==> src/rtl/time_keeper_pkg.sv <==
// Shared definitions for the second-tick time keeper: BCD digit layout,
// digit limits, load FSM states and the loaded-time validity check.
package time_keeper_pkg;

  localparam int DIGIT_W   = 4;
  localparam int TIME_W    = 6 * DIGIT_W;

  // Digit offsets inside the packed {h10,h1,m10,m1,s10,s1} word
  localparam int S1_OFF    = 0;
  localparam int S10_OFF   = 4;
  localparam int M1_OFF    = 8;
  localparam int M10_OFF   = 12;
  localparam int H1_OFF    = 16;
  localparam int H10_OFF   = 20;

  // Digit limits
  localparam int DIGIT_MAX = 9;
  localparam int TENS_MAX  = 5;
  localparam int HOUR_MAX  = 23;

  typedef enum logic {
    IDLE  = 1'b0,
    CHECK = 1'b1
  } state_e;

  // A time word is accepted only if every digit is decimal, the tens of
  // minutes/seconds are <= 5 and the hour pair does not exceed 23.
  function automatic logic is_valid_time(input logic [TIME_W-1:0] t);
    logic [DIGIT_W-1:0] s1, s10, m1, m10, h1, h10;
    logic               digits_ok, tens_ok, hour_ok;
    s1  = t[S1_OFF  +: DIGIT_W];
    s10 = t[S10_OFF +: DIGIT_W];
    m1  = t[M1_OFF  +: DIGIT_W];
    m10 = t[M10_OFF +: DIGIT_W];
    h1  = t[H1_OFF  +: DIGIT_W];
    h10 = t[H10_OFF +: DIGIT_W];
    digits_ok = (s1  <= 4'(DIGIT_MAX)) && (s10 <= 4'(DIGIT_MAX)) &&
                (m1  <= 4'(DIGIT_MAX)) && (m10 <= 4'(DIGIT_MAX)) &&
                (h1  <= 4'(DIGIT_MAX)) && (h10 <= 4'(DIGIT_MAX));
    tens_ok   = (s10 <= 4'(TENS_MAX)) && (m10 <= 4'(TENS_MAX));
    // With decimal digits, BCD ordering matches numeric ordering.
    hour_ok   = (h10 <  4'(HOUR_MAX / 10)) ||
                ((h10 == 4'(HOUR_MAX / 10)) && (h1 <= 4'(HOUR_MAX % 10)));
    return digits_ok && tens_ok && hour_ok;
  endfunction

endpackage

==> src/rtl/bcd_pair_counter.sv <==
// Two-digit BCD counter with load and wrap at MODULUS (60 for seconds and
// minutes, 24 for hours). carry_out_o flags the increment that wraps to 00.
module bcd_pair_counter
  import time_keeper_pkg::*;
#(
  parameter int MODULUS = 60
) (
  input  logic       clk_i,
  input  logic       rst_i,
  input  logic       inc_i,
  input  logic       load_i,
  input  logic [7:0] load_value_i,
  output logic [7:0] value_o,
  output logic       carry_out_o
);

  localparam logic [DIGIT_W-1:0] LAST_HI = DIGIT_W'((MODULUS - 1) / 10);
  localparam logic [DIGIT_W-1:0] LAST_LO = DIGIT_W'((MODULUS - 1) % 10);

  logic [DIGIT_W-1:0] hi_q, lo_q, hi_d, lo_d;
  logic               at_last;

  assign at_last     = (hi_q == LAST_HI) && (lo_q == LAST_LO);
  assign carry_out_o = inc_i & ~load_i & at_last;
  assign value_o     = {hi_q, lo_q};

  // Next digit pair: load wins, otherwise per-digit BCD increment with wrap
  always_comb begin
    hi_d = hi_q;
    lo_d = lo_q;
    if (load_i) begin
      {hi_d, lo_d} = load_value_i;
    end else if (inc_i) begin
      if (at_last) begin
        hi_d = '0;
        lo_d = '0;
      end else if (lo_q == DIGIT_W'(DIGIT_MAX)) begin
        hi_d = hi_q + 1'b1;
        lo_d = '0;
      end else begin
        lo_d = lo_q + 1'b1;
      end
    end
  end

  // Digit pair register
  always_ff @(posedge clk_i or posedge rst_i) begin
    if (rst_i) begin
      hi_q <= '0;
      lo_q <= '0;
    end else begin
      hi_q <= hi_d;
      lo_q <= lo_d;
    end
  end

endmodule

==> src/rtl/sec_tick_time_keeper.sv <==
// 24-hour BCD time-of-day kept from a synchronized 1 Hz square-wave tick,
// with a two-cycle validated load handshake.
// Optional macro TICK_WATCHDOG_EN builds a missing-tick watchdog driving
// o_tick_lost; without it o_tick_lost is tied low.
module sec_tick_time_keeper
  import time_keeper_pkg::*;
#(
  parameter int CLK_FREQ    = 12000000,
  parameter int SYNC_STAGES = 2
) (
  input  logic        i_clk,
  input  logic        i_rst,
  input  logic        i_sec_tick,
  input  logic        i_run,
  input  logic        i_load_valid,
  input  logic [23:0] i_load_data,
  output logic        o_load_ready,
  output logic [23:0] o_time,
  output logic        o_sec_strobe,
  output logic        o_day_wrap,
  output logic        o_load_err,
  output logic        o_tick_lost
);

  logic [SYNC_STAGES-1:0] sync_q;
  logic                   tick_prev_q;
  logic                   rise;

  state_e                 state_q, state_d;
  logic                   load_ready, in_check, accept;
  logic [TIME_W-1:0]      load_q;
  logic                   data_ok, commit, count_en;

  logic [7:0]             sec_val, min_val, hr_val;
  logic                   sec_carry, min_carry, hr_carry;
  logic                   sec_strobe_q, day_wrap_q, load_err_q;

  // Tick synchronizer chain plus edge register
  always_ff @(posedge i_clk or posedge i_rst) begin
    if (i_rst) begin
      sync_q      <= '0;
      tick_prev_q <= 1'b0;
    end else begin
      sync_q      <= {sync_q[SYNC_STAGES-2:0], i_sec_tick};
      tick_prev_q <= sync_q[SYNC_STAGES-1];
    end
  end

  assign rise = sync_q[SYNC_STAGES-1] & ~tick_prev_q;

  // Load FSM state register
  always_ff @(posedge i_clk or posedge i_rst) begin
    if (i_rst) state_q <= IDLE;
    else       state_q <= state_d;
  end

  // Load FSM next state: CHECK always lasts exactly one cycle
  always_comb begin
    state_d = state_q;
    case (state_q)
      IDLE:    if (accept) state_d = CHECK;
      CHECK:   state_d = IDLE;
      default: state_d = IDLE;
    endcase
  end

  // Load FSM outputs decoded from the state register
  always_comb begin
    load_ready = (state_q == IDLE);
    in_check   = (state_q == CHECK);
  end

  assign accept = i_load_valid & load_ready;

  // Capture the requested time on accept
  always_ff @(posedge i_clk or posedge i_rst) begin
    if (i_rst)       load_q <= '0;
    else if (accept) load_q <= i_load_data;
  end

  assign data_ok  = is_valid_time(load_q);
  assign commit   = in_check & data_ok;
  // Ticks landing in CHECK are dropped so a fresh load is never bumped.
  assign count_en = rise & i_run & load_ready;

  bcd_pair_counter #(.MODULUS(60)) u_sec (
    .clk_i        (i_clk),
    .rst_i        (i_rst),
    .inc_i        (count_en),
    .load_i       (commit),
    .load_value_i (load_q[S1_OFF +: 8]),
    .value_o      (sec_val),
    .carry_out_o  (sec_carry)
  );

  bcd_pair_counter #(.MODULUS(60)) u_min (
    .clk_i        (i_clk),
    .rst_i        (i_rst),
    .inc_i        (sec_carry),
    .load_i       (commit),
    .load_value_i (load_q[M1_OFF +: 8]),
    .value_o      (min_val),
    .carry_out_o  (min_carry)
  );

  bcd_pair_counter #(.MODULUS(24)) u_hr (
    .clk_i        (i_clk),
    .rst_i        (i_rst),
    .inc_i        (min_carry),
    .load_i       (commit),
    .load_value_i (load_q[H1_OFF +: 8]),
    .value_o      (hr_val),
    .carry_out_o  (hr_carry)
  );

  // One-cycle event pulses, registered alongside the time update
  always_ff @(posedge i_clk or posedge i_rst) begin
    if (i_rst) begin
      sec_strobe_q <= 1'b0;
      day_wrap_q   <= 1'b0;
      load_err_q   <= 1'b0;
    end else begin
      sec_strobe_q <= count_en;
      day_wrap_q   <= hr_carry;
      load_err_q   <= in_check & ~data_ok;
    end
  end

  assign o_time       = {hr_val, min_val, sec_val};
  assign o_load_ready = load_ready;
  assign o_sec_strobe = sec_strobe_q;
  assign o_day_wrap   = day_wrap_q;
  assign o_load_err   = load_err_q;

`ifdef TICK_WATCHDOG_EN
  // A quarter second of slack beyond the nominal one-second tick period
  localparam int TIMEOUT = CLK_FREQ + CLK_FREQ / 4;
  localparam int WD_W    = $clog2(TIMEOUT + 1);

  logic [WD_W-1:0] wd_cnt_q, wd_cnt_d;
  logic            lost_q, lost_d;

  // Saturating cycles-since-rise count; lost flag sticks until next rise
  always_comb begin
    wd_cnt_d = wd_cnt_q;
    if (rise | ~i_run)                     wd_cnt_d = '0;
    else if (wd_cnt_q != WD_W'(TIMEOUT))   wd_cnt_d = wd_cnt_q + 1'b1;
    lost_d = rise ? 1'b0 : (lost_q | (wd_cnt_d == WD_W'(TIMEOUT)));
  end

  // Watchdog registers
  always_ff @(posedge i_clk or posedge i_rst) begin
    if (i_rst) begin
      wd_cnt_q <= '0;
      lost_q   <= 1'b0;
    end else begin
      wd_cnt_q <= wd_cnt_d;
      lost_q   <= lost_d;
    end
  end

  assign o_tick_lost = lost_q;
`else
  assign o_tick_lost = 1'b0;
`endif

endmodule

==> config.mk <==
export PLATFORM = ihp-sg13g2
export DESIGN_NAME = sec_tick_time_keeper
export DESIGN_NICKNAME = d
export VERILOG_FILES = /design/src/rtl/time_keeper_pkg.sv /design/src/rtl/bcd_pair_counter.sv /design/src/rtl/sec_tick_time_keeper.sv
export SDC_FILE = /design/constraint.sdc
export NUM_CORES = 1
export LEC_CHECK = 0
export BUFFER_PORTS_ARGS = -buffer_cell sg13g2_buf_2
export CORE_MARGIN = 20
export CORE_UTILIZATION = 50
export DETAILED_ROUTE_END_ITERATION = 16
export PLACE_DENSITY = 0.8
export SLEW_MARGIN = 30
export SYNTH_ARGS = -nofsm -noshare
export SYNTH_HDL_FRONTEND = slang
export SYNTH_HIERARCHICAL = 1
export SYNTH_SLANG_ARGS = --single-unit
==> constraint.sdc <==
create_clock -name i_clk -period 2.1 [get_ports i_clk]
set_input_delay 0.21 -clock i_clk [delete_from_list [all_inputs] [get_ports i_clk]]
set_output_delay 0.21 -clock i_clk [all_outputs]
set_load 0.02 [all_outputs]
==> results.toml, run 1 <==
[worst_setup_path]
reg2reg_from = "in_check$_DFF_PP0_"
path_delay_family = "simple AND/OR/NAND/NOR gates"
start_kind = "flop"
worstPathRequired_ns = 2.23
slowest_stage = "dfrbpq_2"
crit_chain = "inv_2 -> and4_2 -> nand2_2 -> or3_2 -> nor4_2 -> nand2_2 -> or3_2 -> nor4_2 -> buf_2 -> nand3_1 -> or2_1 -> o21ai_1 -> mux2_1"
cp-end-kind = "flop"
arrival_ns = 2.11
rr_endpoint = "u_hr/lo_q[2]$_DFFE_PP0P_"
r2r_cells = 13
crit_type = "reg2reg"
path_max_fanout = 8
rrSetupSlack_ns = 0.11
slowest_delay_ns = 0.20
path_buf_inv = 2

[finish]
antenna_cells = 0
fin_nets = 368
fillCellCount = 483
drive_gt1_share_pct = 26.04
area_growth_pct = 15.24

[pwr]
pwr_density_cell_nw_per_um2 = 487.5
power_mw = 2.782
peakVddDrop_mv = 4.606
p_leak_nw = 257.9

[global_routing]
grt_util_metal3_pct = 9.420
grt_max_degree = 9
grtUsagemetal4_pct = 0
top_usage_layer = "Metal2"
grt_pass1_vias = 2055
grt-ovfl-total = 0
track_usage_pct = 6.310
grt_use_metal2_pct = 16.73
grt_pass1_wl_um = 13400
antenna_found_initial = 0

[logic_synthesis]
yosysUniqueCellTypes = 32
synth_compound_gate_area_share_pct = 7.289
syn_area_per_cell_sq_um = 19.65
syn_nets = 281
synth_seq_cells = 55
synth_warnings = 6
ys.flop_type = "dfrbpq_1"
synth.area.top_cells = "dfrbpq_1, mux2_1, o21ai_1"
synth_comb_area_leader = "simple AND/OR/NAND/NOR gates"
synth.cell_area_sq_um = 4951
synth_top_area_cell = "dfrbpq_1"
synth.most_common_cell = "dfrbpq_1"
ys_seq_area_share_pct = 54.42
netlist_instances = 252
muxShareOfSynthArea_pct = 12.09
synthSimpleGateAreaFrac_pct = 19.20
yosys.area_share.xor_xnor_pct = 2.932
yosys.area.top_type_share_pct = 54.42
synthTopCellsByCount = "dfrbpq_1, mux2_1, o21ai_1"

[clock_tree]
clock_path_buffers = 2
cts_buffers = 9
clk_pin_slew_ns = 0.05
clock_sinks = 55
cts_tree = "done"
htreeDepth = 3
clockRootBuffer = "buf_4"
clock_latency_ns = 0.24

[floorplan]
initial_core_util_pct = 52.99
fp.dieH_um = 139.5
nWellTaps = 0
core_area_sq_um = 9344
fp-row-count = 25
die_area_sq_um = 19460
num_io_pins = 58
fp.dieW_um = 139.5

[timing]
max_slew_margin_pct = 90.50
period_share_pct = 94.58
fin_skew_ns = 0.006672
rsz0062_at_grt = "false"
hold_viol_final = 0
slew_violations = 0
setup_viol = 0
worst_pin_slew_ns = 0.2383
drv_fanout = 0
timing.fmax_mhz = 503.5
fin_setup_tns_ns = 0
fin_crit_ns = 1.986

[placement]
globalplace.congestion = 0.5209
port_buffers = 56
dp_hpwl_um = 6947

[routing]
drt_first_pass_iters = 4
first_iter_violations = 160
ant_nets = 0
wl_metal3_um = 3688
wl_per_cell_um = 25.81
metal4_length_um = 335
drc = 0
dr_total_vias = 2053
routed_wl_um = 8724
viasPerCell = 6.074
drt-metal2-wl_um = 4701

[flow_run]
drv_cap = 0

[run_status]
outcome = "completed"

[hold_path]
hp-class = "in2reg"
holdPathStages = 1
min_from = "i_sec_tick"
hold_path_end = "sync_q[0]$_DFF_PP0_"
==> metal layers <==
layer,share of wire [%],vias up
Metal1,-,1099
Metal2,54,900
Metal3,42,54
Metal4,3.8,0
Metal5,0,-
==> cell type report <==
class / count / area (sq um) / share of cell area, %
sequential: 55 / 2696 / 47.25
multi-input combinational: 175 / 2079 / 36.44
timing repair buffer: 85 / 720.3 / 12.62
clock buffer: 9 / 130.6 / 2.289
inverter: 12 / 67.13 / 1.176
tie: 1 / 7.258 / 0.1272
clock inverter: 1 / 5.443 / 0.09539
==> through the flow <==
| stage | instances | util, % | hold slack (ns) | instance area (sq um) | setup slack, ns |
|---|---|---|---|---|---|
| 6_report | 338 | 61.07 | 0.05793 | 5706 | 0.1139 |
| 5_1_grt | 338 | 61.07 | 0.03107 | 5706 | 0.009194 |
| 4_1_cts | 333 | 60.50 | 0.04623 | 5654 | 0.04705 |
| 3_5_place_dp | 323 | 59.05 | 0.1842 | 5518 | 0.02425 |
| 3_3_place_gp | 323 | 59.05 | 0.1859 | 5518 | 0.1332 |
| 2_1_floorplan | 252 | - | 0.1836 | 4964 | 0.02542 |
==> state kept, by name (all words and copies together) (netlist names) <==
name / count
load_q: 24
u_hr/hi_q: 4
u_hr/lo_q: 4
u_min/hi_q: 4
u_min/lo_q: 4
u_sec/hi_q: 4
u_sec/lo_q: 4
sync_q: 2
in_check: 1
o_day_wrap: 1
o_load_err: 1
o_sec_strobe: 1
tick_prev_q: 1
==> placed cells by master, fill, tap and decap left out, drive strengths merged <==
cell type and n:
xnor2 6, nor3 8, tielo 1, a22oi 5, and4 2, and2 5
nor2 6, buf 94, nand3 11, mux2 33, nor2b 12, o21ai 25
or2 1, a21oi 4, dfrbpq 55, nand2b 16, a221oi 3, or3 3
nor4 7, inv 13, nand2 21, xor2 4, nand3b 3
==> where the power goes <==
part | switching (mW) | internal [mW]
clock network | 0.204 | 0.159
logic | 0.299 | 0.289
registers | 0.161 | 1.67
total | 0.663 | 2.12
==> cell families (layout without fill, tap and decap cells) <==
kind of cell	count (synthesis)	in the layout
AO/OA/AOI/OAI	37	37
XOR/XNOR	10	10
other	1	1
AND/OR/NAND/NOR	95	95
multiplexers	33	33
buffers and inverters	21	107
flip-flops	55	55
==> repair_timing <==
action | CTS | global route
gates resized for setup | 0 | 4
hold buffers | 0 | 0
setup buffers | 0 | 5
hold endpoints to repair | 0 | 0
endpoints found under the setup margin | 0 | 5
==> how the worst max path moves through the flow <==
| stage | start | cells past startpoint | endpoint | slack (ns) |
|---|---|---|---|---|
| floorplan | load_q[18]$_DFFE_PP0P_ | 14 | u_hr/lo_q[2]$_DFFE_PP0P_ | 0.03 |
| CTS | in_check$_DFF_PP0_ | 13 | u_hr/lo_q[2]$_DFFE_PP0P_ | 0.05 |
| global placement | i_run | 13 | u_hr/lo_q[2]$_DFFE_PP0P_ | 0.13 |
| finish | in_check$_DFF_PP0_ | 13 | u_hr/lo_q[2]$_DFFE_PP0P_ | 0.11 |
| detailed placement | i_run | 13 | u_hr/lo_q[2]$_DFFE_PP0P_ | 0.02 |
| global route | in_check$_DFF_PP0_ | 13 | u_hr/lo_q[2]$_DFFE_PP0P_ | 0.009 |
No activity file was read; power rests on OpenSTA's default activity.
==> run 2, diff against run 1 <==
--- a/config.mk
+++ b/config.mk
@@ -7,9 +7,9 @@
 export LEC_CHECK = 0
 export BUFFER_PORTS_ARGS = -buffer_cell sg13g2_buf_2
 export CORE_MARGIN = 20
-export CORE_UTILIZATION = 50
+export CORE_UTILIZATION = 40
 export DETAILED_ROUTE_END_ITERATION = 16
-export PLACE_DENSITY = 0.8
+export PLACE_DENSITY = 0.66
 export SLEW_MARGIN = 30
 export SYNTH_ARGS = -nofsm -noshare
 export SYNTH_HDL_FRONTEND = slang
==> run 2 against run 1 <==
- hold slack better by 0.00061 ns
- die area is 18% higher
- final cell count is 0.30% lower
- worst setup slack better by 0.017 ns
- first-iteration DRC count is 44% lower
- largest cell class unchanged
- highest routed layer unchanged
==> results.toml, run 2 (synthesized netlist as in run 1, its figures left out) <==
[floorplan]
num_io_pins = 58
fp.dieW_um = 151.3
core_area_sq_um = 11740
fp.dieH_um = 151.3
nWellTaps = 0
fp-row-count = 28
initial_core_util_pct = 42.19
die_area_sq_um = 22880

[global_routing]
grt_pass1_wl_um = 13980
grt_pass1_vias = 2108
track_usage_pct = 5.459
antenna_found_initial = 0
grt_max_degree = 9
grtUsagemetal4_pct = 0
grt_util_metal3_pct = 8.651
grt_use_metal2_pct = 13.79
top_usage_layer = "Metal2"
grt-ovfl-total = 0

[finish]
layout_common_cells = "buf_2, dfrbpq_1, mux2_1"
final_common_cell = "buf_2"
regMostFlops = "load_q"
seq_area_sq_um = 2696
antenna_cells = 0
multiInputGateArea_sq_um = 2077
fillCellCount = 708
final_util_pct = 48.69
fin_nets = 367
area_growth_pct = 15.39
drive_gt1_share_pct = 26.11
stdcell_area_sq_um = 5714
stdcell_count = 337
largest_reg_flops = 24

[pwr]
power_mw = 2.791
p_leak_nw = 398.9
peakVddDrop_mv = 2.655
pwr_density_cell_nw_per_um2 = 488.5

[clock_tree]
clock_path_buffers = 2
clock_sinks = 55
htreeDepth = 3
clock_latency_ns = 0.24
cts_tree = "done"
cts_buffers = 9
clockRootBuffer = "buf_4"
clk_pin_slew_ns = 0.05

[worst_setup_path]
slowest_stage = "nor4_2"
arrival_ns = 2.09
path_max_fanout = 8
crit_type = "reg2reg"
path_buf_inv = 3
cp-end-kind = "flop"
start_kind = "flop"
worstPathRequired_ns = 2.22
slowest_delay_ns = 0.21
crit_chain = "inv_2 -> and4_1 -> nand2_2 -> or3_2 -> nor4_2 -> nand2_2 -> or3_2 -> nor4_2 -> buf_2 -> buf_8 -> nand3_1 -> nor4_1 -> o21ai_1 -> nand3_1"
path_delay_family = "simple AND/OR/NAND/NOR gates"

[routing]
metal4_length_um = 117
viasPerCell = 5.950
ant_nets = 0
dr_total_vias = 2005
drc = 0
first_iter_violations = 90
wl_metal3_um = 4043
drt_first_pass_iters = 4
routed_wl_um = 8951
drt-metal2-wl_um = 4790
wl_per_cell_um = 26.56

[timing]
fin_ws_ns = 0.1308
fin_skew_ns = 0.008548
drv_fanout = 0
hold_viol_final = 0
fin_setup_tns_ns = 0
hold_ws_ns = 0.05854
setup_viol = 0
fin_crit_ns = 1.969
worst_pin_slew_ns = 0.2483
timing.fmax_mhz = 507.8
period_share_pct = 93.77
max_slew_margin_pct = 90.10
slew_violations = 0
rsz0062_at_grt = "false"

[run_status]
outcome = "completed"

[placement]
dp_hpwl_um = 6912
place_inst = 321
place_ws_ns = 0.01546
globalplace.congestion = 0.5021
port_buffers = 56
placed_cell_area_sq_um = 5519

[flow_run]
drv_cap = 0

[hold_path]
hp-class = "in2reg"
[run 2: cell types whose count changed in the layout (fill, tap and decap cells not counted), sizes merged]
| cell | before | now |
|---|---|---|
| buf | 94 | 93 |
[run 2: path summary, 6_finish.rpt]
path / slack [ns] / cells past startpoint / to / from
hold / removal: 0.06 / 1 / sync_q[0]$_DFF_PP0_ / i_sec_tick
setup reg to reg: 0.13 / 14 / u_hr/hi_q[3]$_DFFE_PP0P_ / in_check$_DFF_PP0_
hold reg to reg: 0.20 / 0 / sync_q[1]$_DFF_PP0_ / sync_q[0]$_DFF_PP0_
setup / recovery: 0.13 / 14 / u_hr/hi_q[3]$_DFFE_PP0P_ / in_check$_DFF_PP0_
max in group asynchronous: 1.43 / 3 / load_q[19]$_DFFE_PP0P_ / i_rst
min in group asynchronous: 0.39 / 2 / o_sec_strobe$_DFF_PP0_ / i_rst
[run 2: power breakdown]
part           internal, mW  switching [mW]
sequential             1.67           0.162
combinational         0.292           0.296
clock                 0.159           0.212
[run 2: cell type report]
class	count	share of cell area, %
tie cells	1	0.1270
repair buffers	84	12.77
clock inverters	1	0.09527
flip-flops and latches	55	47.19
clock buffers	9	2.286
multi-input cells	175	36.36
inverters	12	1.175
[run 2: repair_timing]
action | 4_1_cts | 5_1_grt
gates resized for setup | 0 | 3
hold buffers | 0 | 0
setup buffers | 0 | 6
endpoints found under the setup margin | 0 | 6
[run 2: metal layers]
| layer | vias to the layer above | part of all wire (%) |
|---|---|---|
| Metal2 | 899 | 54 |
| Metal5 | - | 0 |
| Metal3 | 20 | 45 |
| Metal1 | 1086 | - |
| Metal4 | 0 | 1.3 |
==> run 3, diff against run 2 <==
--- a/config.mk
+++ b/config.mk
@@ -6,10 +6,13 @@
 export NUM_CORES = 1
 export LEC_CHECK = 0
 export BUFFER_PORTS_ARGS = -buffer_cell sg13g2_buf_2
-export CORE_MARGIN = 20
+export CELL_PAD_IN_SITES_DETAIL_PLACEMENT = 0
+export CELL_PAD_IN_SITES_GLOBAL_PLACEMENT = 1
+export CORE_MARGIN = 18
 export CORE_UTILIZATION = 40
+export CTS_CLUSTER_SIZE = 5
 export DETAILED_ROUTE_END_ITERATION = 16
-export PLACE_DENSITY = 0.66
+export PLACE_DENSITY = 0.78
 export SLEW_MARGIN = 30
 export SYNTH_ARGS = -nofsm -noshare
 export SYNTH_HDL_FRONTEND = slang
==> run 3 against run 2 <==
- routed wire length is 1.6% higher
- clock power is essentially flat
- clock-buffer cell count did not move
- sequential power is essentially flat
- die area fell by 5.2%
- critical endpoint is now u_hr/lo_q[3]$_DFFE_PP0P_
==> results.toml, run 3 (synthesized netlist as in run 1, its figures left out) <==
[worst_setup_path]
path_max_fanout = 7
arrival_ns = 2.06
crit_type = "reg2reg"
cp-end-kind = "flop"
start_kind = "flop"
worstPathRequired_ns = 2.21
rrSetupSlack_ns = 0.15

[floorplan]
core_area_sq_um = 12150
initial_core_util_pct = 40.74
num_io_pins = 58
fp-row-count = 29
die_area_sq_um = 21690
fp.dieW_um = 147.3
fp.dieH_um = 147.3
nWellTaps = 0

[routing]
viasPerCell = 6.070
drt_first_pass_iters = 4
dr_total_vias = 2076
first_iter_violations = 98
drc = 0
ant_nets = 0
routed_wl_um = 9098
wl_per_cell_um = 26.60

[timing]
period_share_pct = 92.72
fin_skew_ns = 0.005269
fin_crit_ns = 1.947
setup_viol = 0
hold_viol_final = 0
timing.fmax_mhz = 513.6
max_slew_margin_pct = 89.73
slew_violations = 0
rsz0062_at_grt = "false"
fin_setup_tns_ns = 0
drv_fanout = 0
worst_pin_slew_ns = 0.2576

[finish]
multiInputGateArea_sq_um = 2088
largest_reg_flops = 24
final_util_pct = 47.47
layout_common_cells = "buf_2, dfrbpq_1, mux2_1"
antenna_cells = 0
seq_area_sq_um = 2696
stdcell_count = 342
area_growth_pct = 16.53
final_common_cell = "buf_2"
fin_nets = 372
regMostFlops = "load_q"
fillCellCount = 722
drive_gt1_share_pct = 26.61

[placement]
place_inst = 322
globalplace.congestion = 0.4862
dp_hpwl_um = 7014
port_buffers = 56

[global_routing]
grt_pass1_vias = 2093
grt_max_degree = 9
antenna_found_initial = 0
grt-ovfl-total = 0
grt_pass1_wl_um = 14100
track_usage_pct = 5.844

[pwr]
p_leak_nw = 425.9
peakVddDrop_mv = 7.746
pwr_density_cell_nw_per_um2 = 484.2

[hold_path]
hp-class = "in2reg"

[clock_tree]
cts_buffers = 9
cts_tree = "done"
cts_hold_buf = 0
htreeDepth = 3
clock_latency_ns = 0.23
clockRootBuffer = "buf_4"
clk_pin_slew_ns = 0.05
clock_path_buffers = 2
clock_sinks = 55

[flow_run]
drv_cap = 0

[run_status]
outcome = "completed"
[run 3: cell type report]
| type | instances | share of cell area [%] |
|---|---|---|
| clock buffers | 9 | 2.264 |
| clock inverters | 1 | 0.09434 |
| inverters | 12 | 1.164 |
| multi-input cells | 175 | 36.19 |
| flip-flops and latches | 55 | 46.73 |
| tie cells | 1 | 0.1258 |
| repair buffers | 89 | 13.43 |
[run 3: worst max-delay path: stages (launching register included)]
cell and delay, ns:
dfrbpq_2 0.20, inv_2 0.05, and4_1 0.15, nand2_2 0.06
or3_2 0.18, nor4_2 0.19, nand2_2 0.09, or3_2 0.18
nor4_2 0.12, buf_2 0.14, buf_8 0.09, nand3_1 0.08
o21ai_1 0.12, a221oi_1 0.10, a21oi_1 0.08
[run 3: metal layers]
metal	vias to the layer above	routed length [um]	global-route usage [%]
Metal1	1100	-	-
Metal2	943	5045	15.60
Metal3	33	3902	8.635
Metal4	0	150	0
Metal5	-	0	0
[run 3: worst paths after layout]
path                                     start                  endpoint  depth (start not counted)
max reg2reg                 in_check$_DFF_PP0_  u_hr/lo_q[3]$_DFFE_PP0P_                         14
min                                 i_sec_tick       sync_q[0]$_DFF_PP0_                          1
min reg2reg                sync_q[0]$_DFF_PP0_       sync_q[1]$_DFF_PP0_                          0
max                         in_check$_DFF_PP0_  u_hr/lo_q[3]$_DFFE_PP0P_                         14
max in group asynchronous                i_rst     load_q[4]$_DFFE_PP0P_                          4
min in group asynchronous                i_rst    load_q[11]$_DFFE_PP0P_                          2
[run 3: repair_timing]
item	4_1_cts	5_1_grt
gates resized for setup	0	5
setup endpoints to repair	0	7
setup buffers	0	11
[run 3: report_power, final]
part	switching, mW	internal [mW]
Combinational	0.296	0.290
Sequential	0.166	1.67
Clock	0.213	0.160
Total	0.675	2.12
[run 3: stage by stage]
stage / instance area (sq um) / hold WS, ns / setup slack (ns) / power, mW
floorplan: 4964 / 0.1836 / 0.02542 / 2.207
global placement: 5514 / 0.2000 / 0.09730 / 2.432
detailed placement: 5514 / 0.1980 / 0.05844 / 2.439
CTS: 5650 / 0.05026 / 0.06948 / 2.812
global route: 5770 / 0.02777 / 0.006123 / 2.939
finish: 5770 / 0.06299 / 0.1528 / 2.794
